==> src/rtl/relm_pkg.sv <==
// Shared constants for the relm push-channel blocks: default widths, requester
// count limits and helpers for the derived slice and pointer widths.
package relm_pkg;

    localparam int RELM_WD_DEF      = 32;
    localparam int RELM_N_DEF       = 4;
    localparam int RELM_N_MIN       = 2;
    localparam int RELM_N_MAX       = 8;
    localparam int RELM_SLICE_W_DEF = RELM_WD_DEF + 1;

    // A push channel carries a valid bit above the data word.
    function automatic int relm_slice_w(input int wd);
        return wd + 1;
    endfunction

    function automatic int relm_ptr_w(input int n);
        return (n <= 2) ? 1 : $clog2(n);
    endfunction

endpackage

==> src/rtl/relm_rr_pick.sv <==
// Circular priority pick: lowest-index valid bit scanning upward from ptr,
// wrapping at N. Purely combinational.
module relm_rr_pick #(
    parameter int N  = 4,
    parameter int PW = 2
) (
    input  logic [N-1:0]  valid,
    input  logic [PW-1:0] ptr,
    output logic [PW-1:0] grant,
    output logic          any
);

    logic [PW:0]   sum;
    logic [PW-1:0] idx;

    // Walk offsets from farthest to nearest so the nearest valid one wins.
    always_comb begin
        grant = '0;
        sum   = '0;
        idx   = '0;
        for (int k = N - 1; k >= 0; k--) begin
            sum = {1'b0, ptr} + (PW+1)'(k);
            if (sum >= (PW+1)'(N))
                sum = sum - (PW+1)'(N);
            idx = sum[PW-1:0];
            if (valid[idx])
                grant = idx;
        end
        any = |valid;
    end

endmodule

==> src/rtl/relm_push_arb.sv <==
// N-to-1 round-robin push arbiter with a single output register; requesters
// that are not accepted see retry and repeat their push.
module relm_push_arb
    import relm_pkg::*;
#(
    parameter int WD = RELM_WD_DEF,
    parameter int N  = RELM_N_DEF
) (
    input  logic               clk,
    input  logic               rst,
    input  logic [N*(WD+1)-1:0] req_d,
    output logic [N-1:0]       req_retry,
    output logic [WD:0]        push_d,
    input  logic               push_retry
);

    localparam int SW = relm_slice_w(WD);
    localparam int PW = relm_ptr_w(N);

    typedef struct packed {
        logic          vld;
        logic [WD-1:0] data;
    } push_t;

    logic [N-1:0]         req_vld;
    logic [N-1:0][WD-1:0] req_data;

    for (genvar i = 0; i < N; i++) begin : g_unpack
        assign req_vld[i]  = req_d[i*SW + WD];
        assign req_data[i] = req_d[i*SW +: WD];
    end

    push_t         out_q;
    logic [PW-1:0] ptr_q;
    logic [PW-1:0] grant;
    logic [PW-1:0] ptr_nxt;
    logic          any_vld;
    logic          slot_free;
    logic          accept;

    relm_rr_pick #(
        .N  (N),
        .PW (PW)
    ) u_pick (
        .valid (req_vld),
        .ptr   (ptr_q),
        .grant (grant),
        .any   (any_vld)
    );

    // A slot frees either because OUT is empty or because it is popped this
    // cycle, which lets a new push land behind a departing one.
    assign slot_free = !out_q.vld || !push_retry;
    assign accept    = slot_free && any_vld && !rst;
    assign ptr_nxt   = (grant == PW'(N - 1)) ? '0 : grant + PW'(1);

    for (genvar i = 0; i < N; i++) begin : g_retry
        assign req_retry[i] = req_vld[i] && !(accept && grant == PW'(i));
    end

    always_ff @(posedge clk or posedge rst) begin
        if (rst) begin
            out_q <= '0;
            ptr_q <= '0;
        end else if (slot_free) begin
            if (any_vld) begin
                out_q <= '{vld: 1'b1, data: req_data[grant]};
                ptr_q <= ptr_nxt;
            end else begin
                out_q.vld <= 1'b0;
            end
        end
    end

    assign push_d = out_q;

    a_ptr_range: assert property (@(posedge clk) disable iff (rst)
        {1'b0, ptr_q} < (PW+1)'(N));
    a_one_accept: assert property (@(posedge clk) disable iff (rst)
        $onehot0(req_vld & ~req_retry));

endmodule

==> config.mk <==
export PLATFORM = ihp-sg13g2
export DESIGN_NAME = relm_push_arb
export DESIGN_NICKNAME = d
export VERILOG_FILES = /design/src/rtl/relm_pkg.sv /design/src/rtl/relm_rr_pick.sv /design/src/rtl/relm_push_arb.sv
export SDC_FILE = /design/constraint.sdc
export NUM_CORES = 1
export LEC_CHECK = 0
export ABC_AREA = 1
export CORE_MARGIN = 25
export CORE_UTILIZATION = 55
export CTS_CLUSTER_DIAMETER = 60
export DETAILED_ROUTE_END_ITERATION = 10
export DONT_BUFFER_PORTS = 1
export GPL_TIMING_DRIVEN = 0
export PLACE_DENSITY = 0.69
export SLEW_MARGIN = 20
export SYNTH_ARGS = -nofsm -noshare
export SYNTH_HDL_FRONTEND = slang
export SYNTH_SLANG_ARGS = --single-unit
export TNS_END_PERCENT = 10
==> constraint.sdc <==
create_clock -name clk -period 3.6 [get_ports clk]
set_clock_uncertainty 0.05 [all_clocks]
set_input_delay 0.72 -clock clk [delete_from_list [all_inputs] [get_ports clk]]
set_output_delay 0.72 -clock clk [all_outputs]
set_load 0.01 [all_outputs]
# Word level (Yosys, flattened, before mapping)
# Index checks and enable logic that the tools add are counted.
# W data, S select, Z words.
[word_totals]
rom_bits = 0
register_bits = 35
in_bits = 135
ramBits = 0
elab_cells = 64
latch_bits = 0
memories = 0
[op_classes]
n_div = 0
muxes = 20
shift = 0
order_cmp = 9
eq_ne = 3
n_bitwise = 0
n_mul = 0
addsub = 8
n_reduce_logical = 21
[ops]
columns = ["operator", "count"]
rows = [
  ["$bmux W32 S2", 1],
  ["$mux W32", 1],
  ["$mux W2", 9],
  ["$lt A2 B3 Y1 const B", 5],
  ["$logic_and A1 B1 Y1", 10],
  ["$ge A3 B3 Y1 const B", 3],
  ["$bmux W1 S2", 4],
  ["$sub A2 B1 Y2 const B", 4],
  ["$logic_not A1 Y1", 7],
  ["$add A2 B2 Y3 const B", 2],
  ["$mux W1", 5],
  ["$eq A2 B2 Y1 const B", 2],
  ["$reduce_or A4 Y1", 1],
  ["$add A2 B1 Y3 const B", 1],
  ["$ge A2 B3 Y1 const B", 1],
  ["$add A2 B1 Y2 const B", 1],
  ["$eq A2 B1 Y1 const B", 1],
  ["$logic_not A2 Y1", 1],
  ["$reduce_and A2 Y1", 1],
  ["$logic_or A1 B1 Y1", 1],
]

# Longest topological paths before layout
# Gate-level depths: netlist of the first run.
[depth]
word_depth = 13
depth_mapped = 17
depth_no_buf = 14

# Hierarchy
# A second synthesis of the first run with hierarchy kept.
[hier_totals]
hier_cells = 421
hier_area_um2 = 5074.9
[by_module_without_submodules]
columns = ["module", "area_per_inst_um2", "instances", "seq_area_each_um2", "cells_each"]
rows = [
  ["relm_push_arb", 4637.6, 1, 1714.6, 377],
  ["relm_rr_pick", 437.3, 1, 0.0, 44],
]

# Worst setup path before layout of the first run
# OpenSTA, ideal clock, no wires.
[synth_path]
path_kind = "input -> output"
start = "input req_d[131]"
end = "output req_retry[3]"
arrival_ns = 1.635
stages = 15
slack_ns = 1.195
cell_sequence = "inv_1 -> nand2_1 -> nand2_1 -> nor2_1 -> nor2_1 -> nand2_2 -> nand2_2 -> nand2_1 -> nand2_1 -> buf_2 -> buf_2 -> buf_4 -> nand2_1 -> inv_1 -> a21oi_1"
[synth_via]
elab_chain_cells = 10
[synth_rtl]
columns = ["item", "line", "text"]
rows = [
  ["start: declaration", "relm_push_arb.sv:11", "input logic [N*(WD+1)-1:0] req_d,"],
  ["$bmux W1 S2", "relm_rr_pick.sv:26", "if (valid[idx])"],
  ["$mux W1 (not written as such)", "relm_rr_pick.sv:26", ""],
  ["$mux W2 (4 in series)", "relm_rr_pick.sv:26", ""],
  ["$eq A2 B2 Y1", "relm_push_arb.sv:58", "assign req_retry[i] = req_vld[i] && !(accept && grant == PW'(i));"],
  ["$logic_and A1 B1 Y1", "relm_push_arb.sv:58", ""],
  ["$logic_not A1 Y1", "relm_push_arb.sv:58", ""],
  ["$logic_and A1 B1 Y1 *", "relm_push_arb.sv:58", ""],
  ["end: declaration", "relm_push_arb.sv:12", "output logic [N-1:0] req_retry,"],
]
# Mark *: on every way between the ends. The rest lies on a longest branch, timed or not. The select of a mux whose other input is x is not followed.

# Worst setup path in the final report of the first run
# Same ends and word-level chain as after synthesis.

==> results of run 1 <==
## final timing paths
kind	to	slack [ns]	start	cells past startpoint
max	req_retry[3]	0.60	req_d[131]	17
min	push_d[32]	0.31	push_d[32]	1
max reg2reg	push_d[18]	1.40	ptr_q[0]	18
min reg2reg	push_d[32]	0.31	push_d[32]	1
max in group asynchronous	push_d[22]	2.14	rst	4
min in group asynchronous	push_d[31]	0.80	rst	2
## metrics by stage
step	hold WS [ns]	cell area, µm²
finish	0.311	5200
global route	0.332	5200
CTS	0.321	5200
detailed placement	0.308	5050
global placement	0.304	4810
floorplan	0.278	4810
## synthesized netlist by cell type (all sizes together)
master,count,area [µm²]
a21o,1,12.7
nor2b,65,593
nor4,1,10.9
nand3,118,1070
nand2,39,301
nor2,8,68.9
nor3,1,9.07
buf,29,274
inv,11,65.3
nand2b,32,290
xnor2,1,14.5
a21oi,42,381
dfrbpq,35,1710
## registers in the layout, summed over array words and instances (netlist names)
signal and flops:
push_d 33, ptr_q 2
## cells by family after synthesis
family          share of synthesized area [%]
xor+xnor                                0.302
flops                                    35.7
compound gates                           8.19
simple gates                             48.8
buf+inv                                  7.06
## placed cells by master (no fill, tap or decap), types with 10 or more instances in the layout
cell type,n
buf_1,54
buf_4,10
a21oi_1,42
inv_1,15
nand3_1,118
nor2b_1,64
nand2_1,34
nand2b_1,32
dfrbpq_1,35
## per-layer routing
metal,GRT usage [%],part of all wire [%]
Metal4,0.230,5.0
Metal3,16.3,44
Metal2,27.0,51
Metal5,0,0.19
## critical path, stage by stage
cell and delay, ns:
inv_1 0.05, nand2_1 0.07, nand2_1 0.04, nor2_1 0.05
nor2_1 0.08, nand2_2 0.08, nand2_2 0.05, nand2_1 0.05
nand2_1 0.05, buf_2 0.11, buf_2 0.11, buf_1 0.19
buf_4 0.16, buf_1 0.20, nand2_1 0.08, inv_1 0.04
a21oi_1 0.10
## cell type report
type                            count  area [µm²]
Buffer                             29         274
Clock buffer                        9         131
Clock inverter                      5        27.2
Fill cell                         489        3200
Inverter                           11        65.3
Multi-Input combinational cell    308        2750
Sequential cell                    35        1710
Timing Repair Buffer               33         240
==> results.toml, run 1 <==
[finish]
final_cells = 430
n_antenna_cell = 0
post-route-util_pct = 61.9
final_net_count = 562
drive_above_1_share_pct = 6.28
area_growth_pct = 8.27

[drt]
drt_wl_total_mm = 16.2
viasPerCell = 6.70
wl_per_cell_um = 37.6
drtAntennaViolNets = 0
wl_metal3_mm = 7.15
drc = 0
metal4_length_um = 811
dr_total_vias = 2883
drt-metal2-wl_mm = 8.16
firstDrtPassIters = 4
dr.first_iter.drc_count = 216

[cts]
post-cts-setup-buffers = 0
root_buffer = "buf_4"
cts_tree = "done"
numCtsBuffers = 9
clkTransAtPathRegs_ns = 0.04
cts_buffer_depth = 2
insertion_delay_ns = 0.23
cts_hold_buf = 0
post_cts_resize_count = 0
htreeDepth = 3
clock-sinks = 35

[floorplan]
die_h_um = 143
row_count = 24
design.core.area_um2 = 8400
ios = 172
die_x_um = 143
die_area_um2 = 20600
tap_cells = 0
initial_core_util_pct = 57.2

[logic_synthesis]
synth_fp_nets = 518
synth_cell_types = 20
ys_seq_area_share_pct = 35.7
synth_warnings = 1
synth_area_per_cell_um2 = 12.5
synth_cells = 383
ys_ff_latch = 35
netlist_area_um2 = 4810

[timing]
slew_violations = 0
fin_ws_ns = 0.596
clock.fmax_mhz = 333
relSlewSlack_pct = 90.5
fin_crit_sh_pct = 83.5
finalSetupViolations = 0
worst_slew_pin_slew_ns = 0.238
fanout_violations = 0
hold_violations = 0
setup_tns_ns = 0
rsz0062_at_grt = "false"
min_period_ns = 3.00

[grt]
antenna_found_initial = 0
grt_max_degree = 9
track_usage_pct = 10.6
gr-total-overflow = 0
grt_pass1_vias = 2847
grt_first_pass_wirelength_mm = 22.5

[worst_setup_path]
crit_fanout = 8
required_ns = 2.83
end_kind = "output port"
arrival_ns = 2.23
cp-start-kind = "primary input"
path_class = "primary input to output port"

[placed_design]
io_buffers = 0
dpl_worst_slack_ns = 0.605
place_hpwl_mm = 13.9
dp_cells = 416
gp_congestion = 0.559

[min_path]
hold_path.class = "flip-flop to flip-flop"

[outcome]
status = "complete, no violations"

[run]
max_cap_violations = 0
Power of run 1 is left out: the tool's default activity adds up to more than one toggle a clock period on the data nets, which glitch-free logic cannot reach.
==> run 2, diff against run 1 <==
--- a/config.mk
+++ b/config.mk
@@ -5,14 +5,14 @@
 export SDC_FILE = /design/constraint.sdc
 export NUM_CORES = 1
 export LEC_CHECK = 0
-export ABC_AREA = 1
+export ABC_AREA = 0
 export CORE_MARGIN = 25
 export CORE_UTILIZATION = 55
 export CTS_CLUSTER_DIAMETER = 60
 export DETAILED_ROUTE_END_ITERATION = 10
 export DONT_BUFFER_PORTS = 1
 export GPL_TIMING_DRIVEN = 0
-export PLACE_DENSITY = 0.69
+export PLACE_DENSITY = 0.73
 export SLEW_MARGIN = 20
 export SYNTH_ARGS = -nofsm -noshare
 export SYNTH_HDL_FRONTEND = slang
==> constraint.sdc (replaced) <==
create_clock -name clk -period 2.5 [get_ports clk]
set_clock_uncertainty 0.05 [all_clocks]
set_input_delay 0.5 -clock clk [delete_from_list [all_inputs] [get_ports clk]]
set_output_delay 0.5 -clock clk [all_outputs]
set_load 0.01 [all_outputs]
==> run 2 against run 1 <==
First-iteration DRC count down 44%. Global-route usage fell by 1.7 points. Via count shrank 29%. Sequential share of layout area up 7.9 points. Area after synthesis down 20%. Clock-buffer cell count unchanged. Non-clock buffer count fell by 13. Critical path type is now flip-flop to output port. Synthesized cell count is 38% lower. Cell count decreased by 35%.
==> results.toml, run 2 <==
[cts]
clkTransAtPathRegs_ns = 0.04
root_buffer = "buf_4"
post-cts-setup-buffers = 0
post_cts_resize_count = 0
cts_buffer_depth = 2
cts_tree = "done"
htreeDepth = 3
clock-sinks = 35
numCtsBuffers = 9
cts_hold_buf = 0
insertion_delay_ns = 0.22

[finish]
final_net_count = 410
largest_reg_flops = 33
layout_common_cells = "a22oi_1 (66), inv_1 (44), dfrbpq_1 (35)"
final_cells = 278
regArea_um2 = 1710
post-route-util_pct = 63.6
area_growth_pct = 8.80
multiInputGateArea_um2 = 1580
drive_above_1_share_pct = 11.5
fill_cells = 348
final_common_cell = "a22oi_1"
n_antenna_cell = 0

[worst_setup_path]
cp-endpoint = "req_retry[0]"
rr_worst_depth = 9
r2r_end = "push_d[13]"
end_kind = "output port"
required_ns = 1.95
path_class = "flip-flop to output port"
rr_startpoint = "ptr_q[1]"
reg2reg_slack_ns = 0.79
arrival_ns = 1.22
crit_fanout = 8
cp-start-kind = "flip-flop"
critPathLaunch = "ptr_q[1]"

[logic_synthesis]
ys_ff_latch = 35
netlist_area_um2 = 3860
synth_ff_type = "dfrbpq_1"
synth_area_per_cell_um2 = 16.1
synth_warnings = 1
synth_area_leader_cell = "dfrbpq_1"
ys_seq_area_share_pct = 44.5
synth_area_leaders = "dfrbpq_1 (44%), a22oi_1 (19%), a221oi_1 (12%)"
synth_cells = 239
synth_common_cells = "a22oi_1 (66), inv_1 (39), dfrbpq_1 (35)"
synth_fp_nets = 374
synth_cell_types = 23
synth_most_common_cell = "a22oi_1"
yosysTopAreaCellShare_pct = 44.5

[min_path]
hold_path.class = "flip-flop to flip-flop"
min_path_cells = 2

[floorplan]
die_h_um = 134
tap_cells = 0
ios = 172
die_x_um = 134
initial_core_util_pct = 58.5
die_area_um2 = 17900
row_count = 21
design.core.area_um2 = 6590

[placed_design]
io_buffers = 0
dp_cells = 264
gp_congestion = 0.627
dpl_worst_slack_ns = 0.703
place_hpwl_mm = 10.4

[timing]
slew_violations = 0
fin_crit_sh_pct = 70.8
finalSetupViolations = 0
hold_violations = 0
setup_tns_ns = 0
fanout_violations = 0
min_period_ns = 1.77
relSlewSlack_pct = 88.0
fin_ws_ns = 0.731
worst_slew_pin_slew_ns = 0.300
rsz0062_at_grt = "false"
clock.fmax_mhz = 565

[drt]
drtAntennaViolNets = 0
dr_total_vias = 2047
wl_per_cell_um = 43.1
drt_wl_total_mm = 12.0
viasPerCell = 7.36
drc = 0
firstDrtPassIters = 4
dr.first_iter.drc_count = 120

[grt]
track_usage_pct = 8.90
grt_pass1_vias = 2271
grt_first_pass_wirelength_mm = 16.9
antenna_found_initial = 0
grt_max_degree = 9
gr-total-overflow = 0

[outcome]
status = "complete, no violations"

[run]
max_cap_violations = 0

[power_and_ir_drop]
p_leak_nw = 174
power_density_nw_per_um2 = 379
vdd_drop_max_v = 0.00316
==> run 2: cell count changes after synthesis, moves of 8 or more <==
| cell | change |
|---|---|
| o21ai_1 | +9 |
| nand2b_1 | -31 |
| buf_2 | +8 |
| a221oi_1 | +32 |
| buf_1 | -17 |
| a22oi_1 | +66 |
| nand2_1 | -29 |
| a21oi_1 | -33 |
| nor2b_1 | -63 |
| nand3_1 | -117 |
| inv_1 | +29 |
==> run 2: routing by layer <==
metal	global-route usage (%)	routed length [µm]	vias up
Metal1	-	-	1027
Metal2	20.5	5870	978
Metal3	15.6	5870	40
Metal4	0	220	2
Metal5	0	32	-
==> run 2: power by group <==
group	internal (mW)	total, mW	switching, mW
Combinational	0.154	0.336	0.181
Clock	0.138	0.270	0.132
Sequential	0.895	0.984	0.0895
Total	1.19	1.59	0.402
==> run 2: cells by family (layout without fill, tap and decap cells) <==
kind of cell	after synthesis	count (layout)	synth area share [%]
compound gates	119	119	35.9
buf+inv	63	102	14.6
flops	35	35	44.5
simple gates	22	22	5.04
==> run 2: how the worst min path moves through the flow <==
stage | startpoint | to | slack (ns)
after global routing | push_d[28] | push_d[28] | 0.32
final | push_d[10] | push_d[10] | 0.28
after floorplan | push_d[0] | push_d[0] | 0.25
after CTS | push_d[1] | push_d[1] | 0.29
after global placement | push_d[17] | push_d[17] | 0.28
after detailed placement | push_d[1] | push_d[1] | 0.28
==> run 2: critical path, cell delays in order, from the launching register on <==
cell and delay [ns]:
dfrbpq_1 0.25, buf_16 0.11, buf_1 0.15, o21ai_1 0.07, a21o_1 0.13, buf_8 0.09, buf_8 0.08, a21oi_1 0.12
==> run 2: stage by stage <==
step / hold WS, ns / cell area (µm²) / power [mW]
floorplan: 0.250 / 3860 / 1.22
global placement: 0.278 / 3860 / 1.30
detailed placement: 0.282 / 4040 / 1.33
CTS: 0.295 / 4190 / 1.60
global route: 0.316 / 4190 / 1.67
finish: 0.284 / 4190 / 1.59
==> run 2: cell type report <==
class	count	share of cell area, %
Inverter	39	5.06
Multi-Input combinational cell	141	37.7
Buffer	24	8.30
Sequential cell	35	40.9
Clock buffer	9	3.11
Clock inverter	5	0.649
Timing Repair Buffer	25	4.33
(Power assumes the default switching activity.)
==> run 3, diff against run 2 <==
==> constraint.sdc (replaced) <==
create_clock -name clk -period 1.6 [get_ports clk]
set_clock_uncertainty 0.05 [all_clocks]
set_input_delay 0.32 -clock clk [delete_from_list [all_inputs] [get_ports clk]]
set_output_delay 0.32 -clock clk [all_outputs]
set_load 0.01 [all_outputs]
==> run 3 against run 2 <==
Worst hold slack got worse by 0.10 ns. Non-clock buffer count rose by 3. First-iteration DRC count rose by 18%. Register-to-register slack got worse by 0.67 ns. Clock-buffer cell count did not move.
==> results.toml, run 3 (same netlist as run 2, synthesis figures left out) <==
[drt]
dr_total_vias = 2056
drc = 0
viasPerCell = 7.32
dr.first_iter.drc_count = 141
firstDrtPassIters = 4
drtAntennaViolNets = 0
wl_per_cell_um = 42.9
drt_wl_total_mm = 12.0

[worst_setup_path]
reg2reg_slack_ns = 0.12
required_ns = 1.63
r2r_end = "push_d[8]"
end_kind = "flip-flop"
arrival_ns = 1.52
cp-start-kind = "flip-flop"
rr_worst_depth = 10
rr_startpoint = "ptr_q[1]"
critPathLaunch = "ptr_q[1]"
crit_fanout = 8
path_class = "flip-flop to flip-flop"

[cts]
root_buffer = "buf_4"
insertion_delay_ns = 0.22
cts_tree = "done"
numCtsBuffers = 9
cts_buffer_depth = 2
htreeDepth = 3
clkTransAtPathRegs_ns = 0.04
clock-sinks = 35
cts_hold_buf = 0

[finish]
final_common_cell = "a22oi_1"
area_growth_pct = 9.69
stdcell_area_um2 = 4230
largest_reg_flops = 33
regArea_um2 = 1720
fill_cells = 342
multiInputGateArea_um2 = 1580
layout_common_cells = "a22oi_1 (66), inv_1 (44), dfrbpq_1 (34)"
n_antenna_cell = 0
final_net_count = 413
final_cells = 281
drive_above_1_share_pct = 13.9

[power_and_ir_drop]
power_density_nw_per_um2 = 591
p_leak_nw = 173
vdd_drop_max_v = 0.00553

[grt]
track_usage_pct = 8.92
gr-total-overflow = 0
grt_first_pass_wirelength_mm = 17.0
antenna_found_initial = 0
grt_max_degree = 9
grt_pass1_vias = 2284

[timing]
worst_slew_pin_slew_ns = 0.248
clock.fmax_mhz = 675
rsz0062_at_grt = "false"
fin_ws_ns = 0.118
finalHoldWorstSlack_ns = 0.181
finalSetupViolations = 0
slew_violations = 0
fanout_violations = 0
hold_violations = 0
relSlewSlack_pct = 90.1
min_period_ns = 1.48
fin_crit_sh_pct = 92.6

[floorplan]
initial_core_util_pct = 58.5
die_area_um2 = 17900
ios = 172
design.core.area_um2 = 6590
row_count = 21
die_x_um = 134
die_h_um = 134
tap_cells = 0

[outcome]
status = "complete, no violations"

[min_path]
min_from = "req_d[32]"
min_path_cells = 2
hold_path.class = "primary input to flip-flop"
hold_path_end = "push_d[32]"

[run]
max_cap_violations = 0

[placed_design]
dpl_worst_slack_ns = -0.103
dpl_cell_area_um2 = 4040
place_hpwl_mm = 10.4
io_buffers = 0
gp_congestion = 0.627
dp_cells = 264
==> run 3: changes by cell type in the layout (fill, tap and decap cells not counted), sizes merged <==
cell  previous run  this run
buf             58        61
==> run 3: routing by layer <==
layer | up-vias | global-route usage (%) | routed length, µm
Metal1 | 1035 | - | -
Metal2 | 987 | 20.6 | 5950
Metal3 | 34 | 15.6 | 5920
Metal4 | 0 | 0 | 168
Metal5 | - | 0 | 0
==> run 3: worst max-delay path by stage <==
stage                               to  slack [ns]
after CTS                 req_retry[0]        0.04
after global routing         push_d[8]        0.02
after floorplan           req_retry[0]        0.39
after global placement      push_d[26]        0.19
after detailed placement    push_d[20]       -0.10
final                        push_d[8]        0.12
==> run 3: area by class of cell <==
cell class	instances	share of cell area (%)
flip-flops and latches	35	40.6
multi-input cells	141	37.4
plain buffers	24	8.24
repair buffers	28	5.06
inverters	39	5.02
clock buffers	9	3.09
clock inverters	5	0.644
==> run 3: repair_timing <==
item / CTS / global route
setup buffers: 3 / 0
endpoints found under the setup margin: 25 / 26
pin swaps: 1 / 0
gates resized for setup: 1 / 5
==> run 3: through the flow <==
stage	setup TNS, ns	power, mW	utilization, %
2_1_floorplan	0	1.90	-
6_report	0	2.50	64.2
5_1_grt	0	2.63	64.2
4_1_cts	0	2.51	64.0
3_5_place_dp	-1.77	2.08	61.2
3_3_place_gp	0	2.04	58.5
==> run 3: report_power, final <==
part           internal (mW)  switching [mW]  total [mW]
combinational          0.249           0.286       0.535
clock                  0.215           0.207       0.423
sequential              1.40           0.141        1.54
total                   1.86           0.634        2.50
==> run 3: worst max-delay path: stages, from the launching register on <==
cell and delay, ns:
dfrbpq_2 0.22, buf_16 0.08, buf_2 0.10, inv_1 0.05, a21oi_1 0.10, o21ai_1 0.12, buf_2 0.13, buf_2 0.10
buf_1 0.17, a22oi_1 0.12, a22oi_1 0.10
